===== config.mk =====
export PLATFORM = asap7
export DESIGN_NAME = kf8259_inta_sequencer
export DESIGN_NICKNAME = d
export VERILOG_FILES = /design/src/rtl/kf8259_inta_sequencer.sv
export SDC_FILE = /design/constraint.sdc
export NUM_CORES = 1
export LEC_CHECK = 0
export BUFFER_PORTS_ARGS = -buffer_cell BUFx2_ASAP7_75t_R
export CORE_ASPECT_RATIO = 1.2
export CORE_MARGIN = 1
export CORE_UTILIZATION = 45
export CORNER = TC
export CTS_BUF_LIST = BUFx4_ASAP7_75t_R
export DETAILED_ROUTE_END_ITERATION = 16
export GPL_TIMING_DRIVEN = 0
export HOLD_SLACK_MARGIN = 10.0
export PLACE_DENSITY = 0.66
export SYNTH_ARGS = -nofsm -noshare
export SYNTH_HDL_FRONTEND = slang
export SYNTH_SLANG_ARGS = --single-unit

===== constraint.sdc =====
# times in ps, capacitances in fF
create_clock -name clock -period 700 [get_ports clock]
set_input_delay 140 -clock clock [delete_from_list [all_inputs] [get_ports clock]]
set_output_delay 140 -clock clock [all_outputs]
set_load 5 [all_outputs]

===== src/rtl/kf8259_inta_sequencer.sv =====
// CPU-side 8259 interrupt-acknowledge sequencer: issues the INTA# pulse train,
// samples the controller's bytes and hands the vector/call address to the core.
module kf8259_inta_sequencer #(
  parameter int INTA_LOW_CYCLES  = 4,
  parameter int INTA_HIGH_CYCLES = 4
) (
  input  logic        clock,
  input  logic        reset,
  input  logic        interrupt_to_cpu,
  input  logic        cpu_interrupt_enable,
  input  logic        mcs80_mode,
  input  logic [7:0]  data_bus_in,
  input  logic        data_bus_drive,
  output logic        interrupt_acknowledge_n,
  output logic        ack_busy,
  output logic        vector_valid,
  input  logic        vector_ready,
  output logic [7:0]  vector,
  output logic [15:0] call_address,
  output logic        spurious
);

  localparam int MAXC = (INTA_LOW_CYCLES > INTA_HIGH_CYCLES) ? INTA_LOW_CYCLES : INTA_HIGH_CYCLES;
  localparam int CW   = $clog2(MAXC) + 1;
  localparam logic [CW-1:0] LOW_LAST  = CW'(INTA_LOW_CYCLES - 1);
  localparam logic [CW-1:0] HIGH_LAST = CW'(INTA_HIGH_CYCLES - 1);

  typedef enum logic [1:0] {IDLE, LOW, HIGH, DELIVER} state_t;

  state_t         state_q;
  logic [CW-1:0]  cnt_q;
  logic [1:0]     pidx_q;
  logic           mcs80_q;
  logic           missing_q;
  logic [7:0]     b0_q, b1_q, b2_q;
  logic           inta_n_q;
  logic           valid_q;
  logic [7:0]     vector_q;
  logic [15:0]    call_q;
  logic           spur_q;

  logic last_pulse, data_bearing, spur_w;

  assign last_pulse   = mcs80_q ? (pidx_q == 2'd2) : (pidx_q == 2'd1);
  // 8086 drives nothing meaningful on the first pulse; MCS-80 drives all three
  assign data_bearing = mcs80_q | (pidx_q == 2'd1);
  assign spur_w       = missing_q | (mcs80_q & (b0_q != 8'hCD));

  always_ff @(posedge clock or posedge reset) begin
    if (reset) begin
      state_q   <= IDLE;
      cnt_q     <= '0;
      pidx_q    <= '0;
      mcs80_q   <= 1'b0;
      missing_q <= 1'b0;
      b0_q      <= '0;
      b1_q      <= '0;
      b2_q      <= '0;
      inta_n_q  <= 1'b1;
      valid_q   <= 1'b0;
      vector_q  <= '0;
      call_q    <= '0;
      spur_q    <= 1'b0;
    end else begin
      case (state_q)
        IDLE: begin
          if (interrupt_to_cpu && cpu_interrupt_enable) begin
            state_q   <= LOW;
            inta_n_q  <= 1'b0;
            cnt_q     <= '0;
            pidx_q    <= '0;
            mcs80_q   <= mcs80_mode;
            missing_q <= 1'b0;
            b0_q      <= '0;
            b1_q      <= '0;
            b2_q      <= '0;
          end
        end
        LOW: begin
          if (cnt_q == LOW_LAST) begin
            if (data_bearing) begin
              if (data_bus_drive) begin
                case (pidx_q)
                  2'd0:    b0_q <= data_bus_in;
                  2'd1:    b1_q <= data_bus_in;
                  default: b2_q <= data_bus_in;
                endcase
              end else begin
                missing_q <= 1'b1;
              end
            end
            // INTR withdrawn by the final sample means the request was not genuine
            if (last_pulse && !interrupt_to_cpu) missing_q <= 1'b1;
            state_q  <= HIGH;
            inta_n_q <= 1'b1;
            cnt_q    <= '0;
          end else begin
            cnt_q <= cnt_q + 1'b1;
          end
        end
        HIGH: begin
          if (cnt_q == HIGH_LAST) begin
            cnt_q <= '0;
            if (!last_pulse) begin
              state_q  <= LOW;
              inta_n_q <= 1'b0;
              pidx_q   <= pidx_q + 1'b1;
            end else begin
              state_q  <= DELIVER;
              valid_q  <= 1'b1;
              spur_q   <= spur_w;
              vector_q <= spur_w ? 8'hFF : b1_q;
              if (spur_w)       call_q <= 16'hFFFF;
              else if (mcs80_q) call_q <= {b2_q, b1_q};
              else              call_q <= {6'b0, b1_q, 2'b00};
            end
          end else begin
            cnt_q <= cnt_q + 1'b1;
          end
        end
        DELIVER: begin
          if (vector_ready) begin
            valid_q <= 1'b0;
            state_q <= IDLE;
          end
        end
        default: state_q <= IDLE;
      endcase
    end
  end

  assign interrupt_acknowledge_n = inta_n_q;
  assign ack_busy                = (state_q != IDLE);
  assign vector_valid            = valid_q;
  assign vector                  = vector_q;
  assign call_address            = call_q;
  assign spurious                = spur_q;

endmodule


; ---- Word level (Yosys, flattened, before mapping)
; Index checks and enable logic that the tools add are counted.
; Widths: inputs -> output; s select.
[totals]
register_bits = 60
in_bits = 15
out_inout_bits = 28
wordCells = 109
[classes]
n_addsub = 2
n_eq_ne = 20
muxes = 47
bitwise = 3
n_reduce_logical = 24
[ops]
columns = operator, n
row1 = $mux 8, 14
row2 = $pmux 8 s2, 3
row3 = $mux 16, 2
row4 = $ne 2x2->1 const B, 10
row5 = $reduce_and 6->1, 3
row6 = $mux 2, 8
row7 = $mux 1, 12
row8 = $reduce_and 4->1, 3
row9 = $reduce_and 5->1, 2
row10 = $reduce_bool 2->1, 5
row11 = $ne 8x8->1 const B, 1
row12 = $pmux 2 s4, 1
row13 = $eq 2x2->1 const B, 3
row14 = $mux 3, 2
row15 = $ne 3x3->1 const B, 2
row16 = $pmux 3 s2, 1
row17 = $eq 2x1->1 const B, 2
row18 = $logic_not 2->1, 2
row19 = $pmux 1 s2, 2
row20 = $pmux 2 s2, 1
row21 = $reduce_and 2->1, 2
row22 = $reduce_or 2->1, 2
row23 = $add 3x1->3 const B, 1
row24 = $eq 3x2->1 const B, 1
row25 = 9 further kinds, 11

; ---- Logic depth before layout (Yosys ltp)
; Gate-level depths: netlist (run 1).
[depth]
word_depth = 7
depth_mapped = 7
mapped_depth_nobuf = 5

; ---- Least setup slack after synthesis (run 1)
; No wires, ideal clock.
[synth_timing]
path_kind = input to register
startpoint = in interrupt_to_cpu
endpoint = reg b0_q[0]
setup_time_ps = 18.8
arrival_ps = 284.3
required_time_ps = 681.2
slack_ps = 396.9
cell_stages = 6
path_buffers = 1
path_cell_list = AND2x2 > OAI21x1 > OR3x1 > BUFx6f > NAND2x1 > OA21x2
[synth_via]
elab_chain_cells = 3
[synth_lines]
columns = item, line
row1 = start: declaration, 9  ; input logic interrupt_to_cpu,
row2 = $logic_and 1x1->1, 67  ; if (interrupt_to_cpu && cpu_interrupt_enable) begin
row3 = $ne 2x2->1 (no line), n/a
row4 = $reduce_and 6->1 (no line), n/a
row5 = end signal: assignment, 84  ; 2'd0: b0_q <= data_bus_in;
row6 = end: declaration, 35  ; logic [7:0] b0_q, b1_q, b2_q;
; Every way passes these cells.
; A chain may end at the register's enable or synchronous reset.

; ---- Worst setup path after layout (run 1)
[layout_timing]
startpoint = reg state_q[0]
endpoint = out ack_busy
[layout_via]
elab_chain_cells = 1
[layout_lines]
columns = item, line
row1 = start: declaration, 30  ; state_t state_q;
row2 = start signal: assignment, 51  ; state_q <= IDLE;
row3 = start signal: assignment, 68  ; state_q <= LOW;
row4 = start signal: assignment, 94  ; state_q <= HIGH;
row5 = $reduce_bool 2->1, 133  ; assign ack_busy = (state_q != IDLE);
row6 = end: declaration, 15  ; output logic ack_busy,
; Every way passes these cells.

==> results of run 1 <==
[flip-flops by register name, indices dropped and copies added (netlist names)]
| name | flops |
|---|---|
| b1_q | 8 |
| cnt_q | 3 |
| interrupt_acknowledge_n | 1 |
| b0_q | 8 |
| missing_q | 1 |
| mcs80_q | 1 |
| b2_q | 8 |
| pidx_q | 2 |
| spurious | 1 |
| vector | 8 |
| state_q | 2 |
| vector_valid | 1 |
| call_address | 16 |
[cell families after synthesis]
logic type | Yosys count | share of synthesized area
AO/OA/AOI/OAI | 83 | 0.2204
flip-flops | 60 | 0.5217
buffers and inverters | 55 | 0.07926
other | 1 | 0.001003
AND/OR/NAND/NOR | 85 | 0.1776
[layer usage]
metal,track usage,up-vias,part of all wire
M3,0.1493,121,0.52
M4,0.02017,32,0.075
M5,0.03354,0,0.036
M6,0,0,0
M2,0.1607,1602,0.37
M7,0,-,0
M1,-,1110,-
[area by class of cell]
cell class	count	area [um2]
clock buffer	10	1.021
multi-input combinational	168	17.35
clock inverter	4	0.2479
sequential	60	22.74
inverter	40	1.779
tap	78	2.274
tie	60	2.624
buffer	15	1.691
fill	546	40.71
timing repair buffer	43	3.383
[final timing paths]
kind | slack [ps] | end | from
worst min-delay path | 55 | b2_q[5]$_DFFE_PP0P_ | b2_q[5]$_DFFE_PP0P_
min in group asynchronous | 106 | cnt_q[0]$_DFFE_PP0P_ | reset
worst max-delay path | 333 | ack_busy | state_q[0]$_DFFE_PP0P_
worst min register to register | 55 | b2_q[5]$_DFFE_PP0P_ | b2_q[5]$_DFFE_PP0P_
worst max register to register | 403 | b0_q[0]$_DFFE_PP0P_ | state_q[0]$_DFFE_PP0P_
max in group asynchronous | 507 | call_address[2]$_DFFE_PP0P_ | reset
[cell usage after synthesis, drive strengths merged]
cell type	n
NAND2	21
OA21	11
BUF	15
OA22	1
OA211	3
AND3	10
AO32	2
AND4	4
AO21	27
AOI22	25
AOI21	2
OR4	3
TIEHI	1
AND2	16
OAI21	10
OR3	2
OA222	1
OR2	11
DFFASRHQN	60
AO221	1
INV	40
NOR2	18
[per-stage QoR]
stage | util | hold WS (ps)
after floorplan | - | 54.20
after global placement | 0.5490 | 56.44
after detailed placement | 0.5526 | 56.73
after CTS | 0.5661 | 56.26
after global routing | 0.5661 | 57.28
final | 0.5661 | 55.49
[power by group]
| group | total, W | switching [W] | internal [W] |
|---|---|---|---|
| logic | 0.000237 | 0.000131 | 0.000106 |
| registers | 0.000180 | 0.0000344 | 0.000145 |
| clock network | 0.0000617 | 0.0000346 | 0.0000271 |
| total | 0.000479 | 0.000200 | 0.000278 |
==> results.toml, run 1 <==
[drt]
drt_iter0_drc = 36
vias = 2865
wl_m4_um = 61
drc = 0
first_pass_iters = 3
avgRoutedWirePerCell_um = 1.692
m2Wirelength_um = 299
ant_nets = 0
routed_wl_um = 809
m3WireLength_um = 418
viasPerCell = 5.994

[sta]
slew_viol_final = 0
fmax_mhz = 2725
setup_ws_ps = 333.0
worst_pin_slew_ps = 140.8
worst_slew_margin_rel = 0.5601
setup_tns_ps = 0
finClkSkew_ps = 3.614
fin_crit_sh = 0.5243
hold_viol_final = 0
post-route-min-period_ps = 367.0
finalSetupViolCount = 0
rsz0062_at_grt = "no"

[power_and_ir_drop]
power.leakage_nw = 37.86
vdd_drop_max_mv = 2.172
finalPower_w = 0.0004786
p_per_area_nw_per_um2 = 9010

[worst_setup_path]
worstSetupPathType = "reg -> out"
crit_slowest_cell = "DFFASRHQNx1"
cp-start-kind = "flop"
arrival_ps = 227
worstRegToRegCells = 6
cp.depth = 2
critPathBufInv = 1
critPathTopFamily = "flip-flops"
cp_slowest_stage_delay_ps = 85
critical_path.cell_chain = "NAND2x1 -> BUFx2"
critPathMaxFanout = 7
critical_path_required_ps = 560
cp-end-kind = "output port"

[die]
die_h_um = 12.78
num_rows = 39
num_io_pins = 43
core_area_um2 = 93.82
die_w_um = 10.98
start_util = 0.4646
dieArea_um2 = 140.4

[clock_tree]
cts_hold_buffers = 0
cts_setup_buffers = 0
clk_pin_slew_worst_paths_ps = 20
cts_resized = 0
htree_levels = 3
cts-root-buf = "BUFx4"
tritoncts = "built"
insertion_delay_ps = 61
cts_buffer_depth = 2
cts_made_buffers = 9
cts.sinks = 60

[place]
dp_cells = 464
numPortBuffers = 42
placed_cell_area_um2 = 51.85
place_hpwl_um = 615.2
place_congestion = 0.5200
place_ws_ps = 365.4

[yosys]
yosysWarnings = 1
seq_area_frac_synth = 0.5217
yosys-top-cells-area = "DFFASRHQNx1, AOI22x1, AO21x1"
ys_types = 31
synth_area_um2 = 43.59
avgSynthCellArea_um2 = 0.1535
synth_cells = 284
synth-seq-cells = 60
yosysTopAreaCell = "DFFASRHQNx1"
synth_top_area_frac = 0.5217

[final_layout]
stdcell_count = 478
areaGrowthSynthToFinish_pct = 21.84
final_area_um2 = 53.11
layout-drive-gt1-share = 0.3025
antennaDiodeCount = 0
layout_common_cells = "DFFASRHQNx1, TIEHIx1, BUFx2, INVx1"
final_nets = 412

[outcome]
status = "finished, final reports clean"

[run]
cap_violations = 0

[grt]
grt_pass1_vias = 2620
gr-total-overflow = 0
grt_max_degree = 33
track_usage = 0.07392
grt_pass1_wl_um = 1296

[hold_path]
holdPathStages = 1
hold_path.class = "reg -> reg"
Note: power is estimated with default switching activity, not from simulation.
==> run 2: changes to the inputs <==
--- a/config.mk
+++ b/config.mk
@@ -5,6 +5,7 @@
 export SDC_FILE = /design/constraint.sdc
 export NUM_CORES = 1
 export LEC_CHECK = 0
+export ABC_AREA = 1
 export BUFFER_PORTS_ARGS = -buffer_cell BUFx2_ASAP7_75t_R
 export CORE_ASPECT_RATIO = 1.2
 export CORE_MARGIN = 1
@@ -14,7 +15,7 @@
 export DETAILED_ROUTE_END_ITERATION = 16
 export GPL_TIMING_DRIVEN = 0
 export HOLD_SLACK_MARGIN = 10.0
-export PLACE_DENSITY = 0.66
+export PLACE_DENSITY = 0.65
 export SYNTH_ARGS = -nofsm -noshare
 export SYNTH_HDL_FRONTEND = slang
 export SYNTH_SLANG_ARGS = --single-unit
==> constraint.sdc (replaced) <==
# times in ps, capacitances in fF
create_clock -name clock -period 370 [get_ports clock]
set_input_delay 74 -clock clock [delete_from_list [all_inputs] [get_ports clock]]
set_output_delay 74 -clock clock [all_outputs]
set_load 5 [all_outputs]
==> results.toml, run 2 <==
[worst_setup_path]
critical_path_required_ps = 414
worstRegToRegCells = 8
critical_path.cell_chain = "INVx2 -> NOR2x2 -> NAND2x1 -> AOI21x1 -> NAND2x2 -> BUFx6f -> NAND2x1 -> OAI21x1"
cp_slowest_stage_delay_ps = 86
critPathMaxFanout = 10
crit_slowest_cell = "DFFASRHQNx1"
worstSetupPathType = "reg -> reg"
crit_top_cell = "NAND2x1"
cp-end-kind = "flop"
arrival_ps = 353
cp-start-kind = "flop"

[final_layout]
final_common_cell = "INVx1"
fillers = 692
layout_common_cells = "INVx1, DFFASRHQNx1, TIEHIx1, OAI21x1, BUFx2"
final_nets = 540
areaGrowthSynthToFinish_pct = 17.56
largest_reg_flops = 16
antennaDiodeCount = 0
layout-drive-gt1-share = 0.2472

[clock_tree]
cts_buffer_depth = 2
cts_resized = 0
insertion_delay_ps = 62
cts.sinks = 60
tritoncts = "built"
cts_made_buffers = 9
clk_pin_slew_worst_paths_ps = 21
cts-root-buf = "BUFx4"
cts_setup_buffers = 0
cts_hold_buffers = 0
htree_levels = 3

[power_and_ir_drop]
p_per_area_nw_per_um2 = 17950
finalPower_w = 0.001233
p_switching_w = 0.0006574
p_comb_frac = 0.654
power_frac_seq = 0.245
p_sw_frac = 0.5331
power.leakage_nw = 46.26
p_int_w = 0.0005756
vdd_drop_max_mv = 5.606
p_clk_frac = 0.101

[yosys]
ys.flop_type = "DFFASRHQNx1"
yosysMostFrequentCell = "INVx1"
avgSynthCellArea_um2 = 0.1422
synthTopCellsByCount = "INVx1, DFFASRHQNx1, OAI21x1"
synth_cells = 411
async_flop_share = 1.000
yosysTopAreaCell = "DFFASRHQNx1"
seq_area_frac_synth = 0.3892
synth_top_area_frac = 0.3892
yosysWarnings = 1
synth_area_um2 = 58.44
yosys-top-cells-area = "DFFASRHQNx1, OAI21x1, NAND3x1"
ys_types = 25
synth-seq-cells = 60

[die]
die_h_um = 14.48
num_io_pins = 43
core_area_um2 = 126.0
dieArea_um2 = 179.6
num_rows = 45
start_util = 0.4639
die_w_um = 12.40

[drt]
viasPerCell = 5.813
vias = 3604
first_pass_iters = 3
drt_iter0_drc = 59
avgRoutedWirePerCell_um = 1.565
routed_wl_um = 970
drc = 0
ant_nets = 0

[sta]
fin_crit_sh = 0.8356
finalSetupViolCount = 0
fmax_mhz = 3235
whs_ps = 23.27
finClkSkew_ps = 3.518
rsz0062_at_grt = "no"
worst_pin_slew_ps = 80.11
hold_viol_final = 0
slew_viol_final = 0
worst_slew_margin_rel = 0.7497
post-route-min-period_ps = 309.2

[place]
place_hpwl_um = 788.3
numPortBuffers = 42
place_congestion = 0.5398

[grt]
gr-total-overflow = 0
grt_pass1_wl_um = 1638
grt_pass1_vias = 3467
grt_max_degree = 27
track_usage = 0.07161

[run]
cap_violations = 0

[outcome]
status = "finished, final reports clean"

[hold_path]
hold_path.class = "in -> async"
run 2: worst max-delay path: cells and delay by family (launching register included):
family	cells	cell delay, ps
and+or+nand+nor	4	93
DFF	1	86
buffers and inverters	2	65
AOI/OAI and AO/OA	2	42
run 2: stage by stage:
stage,setup slack [ps],area (um2),setup TNS (ps),utilization,cells
2_1_floorplan,65.97,61.02,0,-,470
3_3_place_gp,-14.20,66.70,-14.20,0.5295,602
3_5_place_dp,59.74,67.30,0,0.5343,604
4_1_cts,61.44,68.70,0,0.5454,620
5_1_grt,47.86,68.70,0,0.5454,620
6_report,60.84,68.70,0,0.5454,620
run 2: kinds of logic after synthesis:
family / share of synthesized area
flops: 0.3892
other cells: 0.0007485
buf+inv: 0.09955
xor+xnor: 0.002745
simple gates: 0.3565
compound gates: 0.1512
run 2: area by class of cell:
type | count | area (um2) | share of cell area
plain buffers | 24 | 2.581 | 0.03756
clock buffers | 10 | 1.021 | 0.01486
clock inverters | 6 | 0.3791 | 0.005518
inverters | 71 | 3.251 | 0.04733
multi-input cells | 255 | 29.83 | 0.4342
flip-flops and latches | 60 | 22.74 | 0.3311
well taps | 90 | 2.624 | 0.03820
tie cells | 60 | 2.624 | 0.03820
repair buffers | 44 | 3.645 | 0.05306
run 2: path summary, 6_finish.rpt:
kind | from | end | slack (ps)
min in group clock | mcs80_mode | mcs80_q$_DFFE_PP0P_ | 32
setup / recovery | pidx_q[1]$_DFFE_PP0P_ | vector[7]$_DFFE_PP0P_ | 61
setup reg to reg | pidx_q[1]$_DFFE_PP0P_ | vector[7]$_DFFE_PP0P_ | 61
max in group asynchronous | reset | b0_q[3]$_DFFE_PP0P_ | 274
hold / removal | reset | spurious$_DFFE_PP0P_ | 23
hold reg to reg | interrupt_acknowledge_n$_DFFE_PP1P_ | interrupt_acknowledge_n$_DFFE_PP1P_ | 57
run 2: layer usage:
| metal | vias to the layer above | track usage | wire (um) |
|---|---|---|---|
| M6 | 0 | 0 | 0 |
| M3 | 124 | 0.1482 | 514 |
| M7 | - | 0 | 0 |
| M1 | 1449 | - | - |
| M2 | 2001 | 0.1525 | 361 |
| M5 | 0 | 0.02880 | 32 |
| M4 | 30 | 0.01942 | 62 |
run 2: power by group through the flow:
stage	Combinational [W]	Clock, W	Sequential (W)
after CTS	0.000815	0.000127	0.000302
after floorplan	0.000702	0	0.000303
after global routing	0.000849	0.000133	0.000305
after global placement	0.000806	0	0.000306
after detailed placement	0.000813	0	0.000307
final	0.000807	0.000125	0.000302
==> run 3: changes to the inputs <==
==> constraint.sdc (replaced) <==
# times in ps, capacitances in fF
create_clock -name clock -period 285 [get_ports clock]
set_input_delay 57 -clock clock [delete_from_list [all_inputs] [get_ports clock]]
set_output_delay 57 -clock clock [all_outputs]
set_load 5 [all_outputs]
==> results.toml, run 3 (synthesis results as in run 2) <==
[outcome]
status = "finished, final reports clean"

[power_and_ir_drop]
finalPower_w = 0.001612
p_per_area_nw_per_um2 = 23510
power.leakage_nw = 46.35
vdd_drop_max_mv = 7.789

[die]
num_io_pins = 43
die_h_um = 14.48
start_util = 0.4639
core_area_um2 = 126.0
dieArea_um2 = 179.6
die_w_um = 12.40
num_rows = 45

[worst_setup_path]
r2r_end = "call_address[11]$_DFFE_PP0P_"
crit_top_cell = "BUFx3"
worstSetupPathType = "reg -> reg"
cp-end-kind = "flop"
crit_slowest_cell = "DFFASRHQNx1"
cp-start-kind = "flop"
critPathMaxFanout = 10
critical_path_required_ps = 327
worstRegToRegCells = 6
critical_path.cell_chain = "BUFx3 -> AOI21x1 -> BUFx2 -> BUFx3 -> NOR3x1 -> OAI21x1"
arrival_ps = 317
r2r_slack_ps = 10
cp_slowest_stage_delay_ps = 71
timing.rr.start = "mcs80_q$_DFFE_PP0P_"

[drt]
first_pass_iters = 3
ant_nets = 0
drt_iter0_drc = 37
routed_wl_um = 973
avgRoutedWirePerCell_um = 1.564
vias = 3508
drc = 0
viasPerCell = 5.640

[sta]
fin_crit_sh = 0.9652
finClkSkew_ps = 4.175
fmax_mhz = 3635
slew_viol_final = 0
post-route-min-period_ps = 275.1
worst_pin_slew_ps = 273.0
worst_slew_margin_rel = 0.1468
hold_viol_final = 0
whs_ps = 14.94
finalSetupViolCount = 0
rsz0062_at_grt = "no"

[grt]
track_usage = 0.07075
grt_pass1_vias = 3453
gr-total-overflow = 0
grt_max_degree = 61
grt_pass1_wl_um = 1619

[clock_tree]
clk_pin_slew_worst_paths_ps = 20
tritoncts = "built"
insertion_delay_ps = 62
cts-root-buf = "BUFx4"
cts_made_buffers = 9
htree_levels = 3
cts_buffer_depth = 2
cts.sinks = 60

[place]
placed_cell_area_um2 = 66.72
place_hpwl_um = 769
numPortBuffers = 42
place_congestion = 0.5459
dp_cells = 602

[final_layout]
antennaDiodeCount = 0
largest_reg_flops = 16
final_nets = 543
layout_common_cells = "INVx1, DFFASRHQNx1, TIEHIx1, OAI21x1, BUFx2"
final_common_cell = "INVx1"
final_area_um2 = 68.58
areaGrowthSynthToFinish_pct = 17.36
layout-drive-gt1-share = 0.2500
stdcell_count = 622

[run]
cap_violations = 0

[hold_path]
hold_start = "mcs80_mode"
hold_path.class = "in -> reg"
holdPathStages = 2
whs_endpoint = "mcs80_q$_DFFE_PP0P_"
## run 3: how the worst max path moves through the flow
stage	start	end	slack, ps	depth (start not counted)
floorplan	pidx_q[1]$_DFFE_PP0P_	call_address[0]$_DFFE_PP0P_	-0.2	8
global placement	pidx_q[1]$_DFFE_PP0P_	vector[7]$_DFFE_PP0P_	-25	8
detailed placement	pidx_q[1]$_DFFE_PP0P_	vector[7]$_DFFE_PP0P_	-27	8
CTS	mcs80_q$_DFFE_PP0P_	call_address[14]$_DFFE_PP0P_	0.6	6
global route	state_q[1]$_DFFE_PP0P_	b1_q[0]$_DFFE_PP0P_	2	8
finish	mcs80_q$_DFFE_PP0P_	call_address[11]$_DFFE_PP0P_	10	6
## run 3: timing repair
| item | CTS | global route |
|---|---|---|
| cloned | 0 | 0 |
| setup buffers | 3 | 2 |
| endpoints found under the setup margin | 26 | 18 |
| hold buffers | 0 | 0 |
| pin swaps | 2 | 0 |
| resized for setup | 2 | 2 |
## run 3: per-layer routing
metal  wire length, um  global-route usage  vias to the layer above
M7                   0                   0                        -
M1                   -                   -                     1454
M5                  29             0.02494                        0
M6                   0                   0                        0
M2                 378              0.1515                     1919
M4                  58             0.02100                       25
M3                 506              0.1471                      110
## run 3: stage by stage
| stage | TNS [ps] | worst slack [ps] | util |
|---|---|---|---|
| 2_1_floorplan | -0.8612 | -0.2153 | - |
| 3_3_place_gp | -558.0 | -25.20 | 0.5296 |
| 3_5_place_dp | -605.4 | -27.45 | 0.5296 |
| 4_1_cts | 0 | 0.6339 | 0.5427 |
| 5_1_grt | 0 | 1.876 | 0.5444 |
| 6_report | 0 | 9.924 | 0.5444 |
## run 3: cell type report
class                      count  area [um2]
buffer                        24       2.654
clock buffer                  11       1.123
clock inverter                 4      0.2333
fill                         702       57.39
inverter                      71       3.251
multi-input combinational    255       29.83
sequential                    60       22.74
tap                           90       2.624
tie                           60       2.624
timing repair buffer          47       3.499
## run 3: worst max-delay path: cells and delay by family, from the launching register on
kind | cells | cell delay [ps]
compound gates | 2 | 35
simple gates | 1 | 21
buf+inv | 3 | 121
flops | 1 | 71
## run 3: power breakdown
| part | total (W) | switching, W | internal (W) |
|---|---|---|---|
| combinational | 0.00106 | 0.000719 | 0.000345 |
| clock | 0.000160 | 0.0000881 | 0.0000723 |
| sequential | 0.000388 | 0.0000459 | 0.000343 |
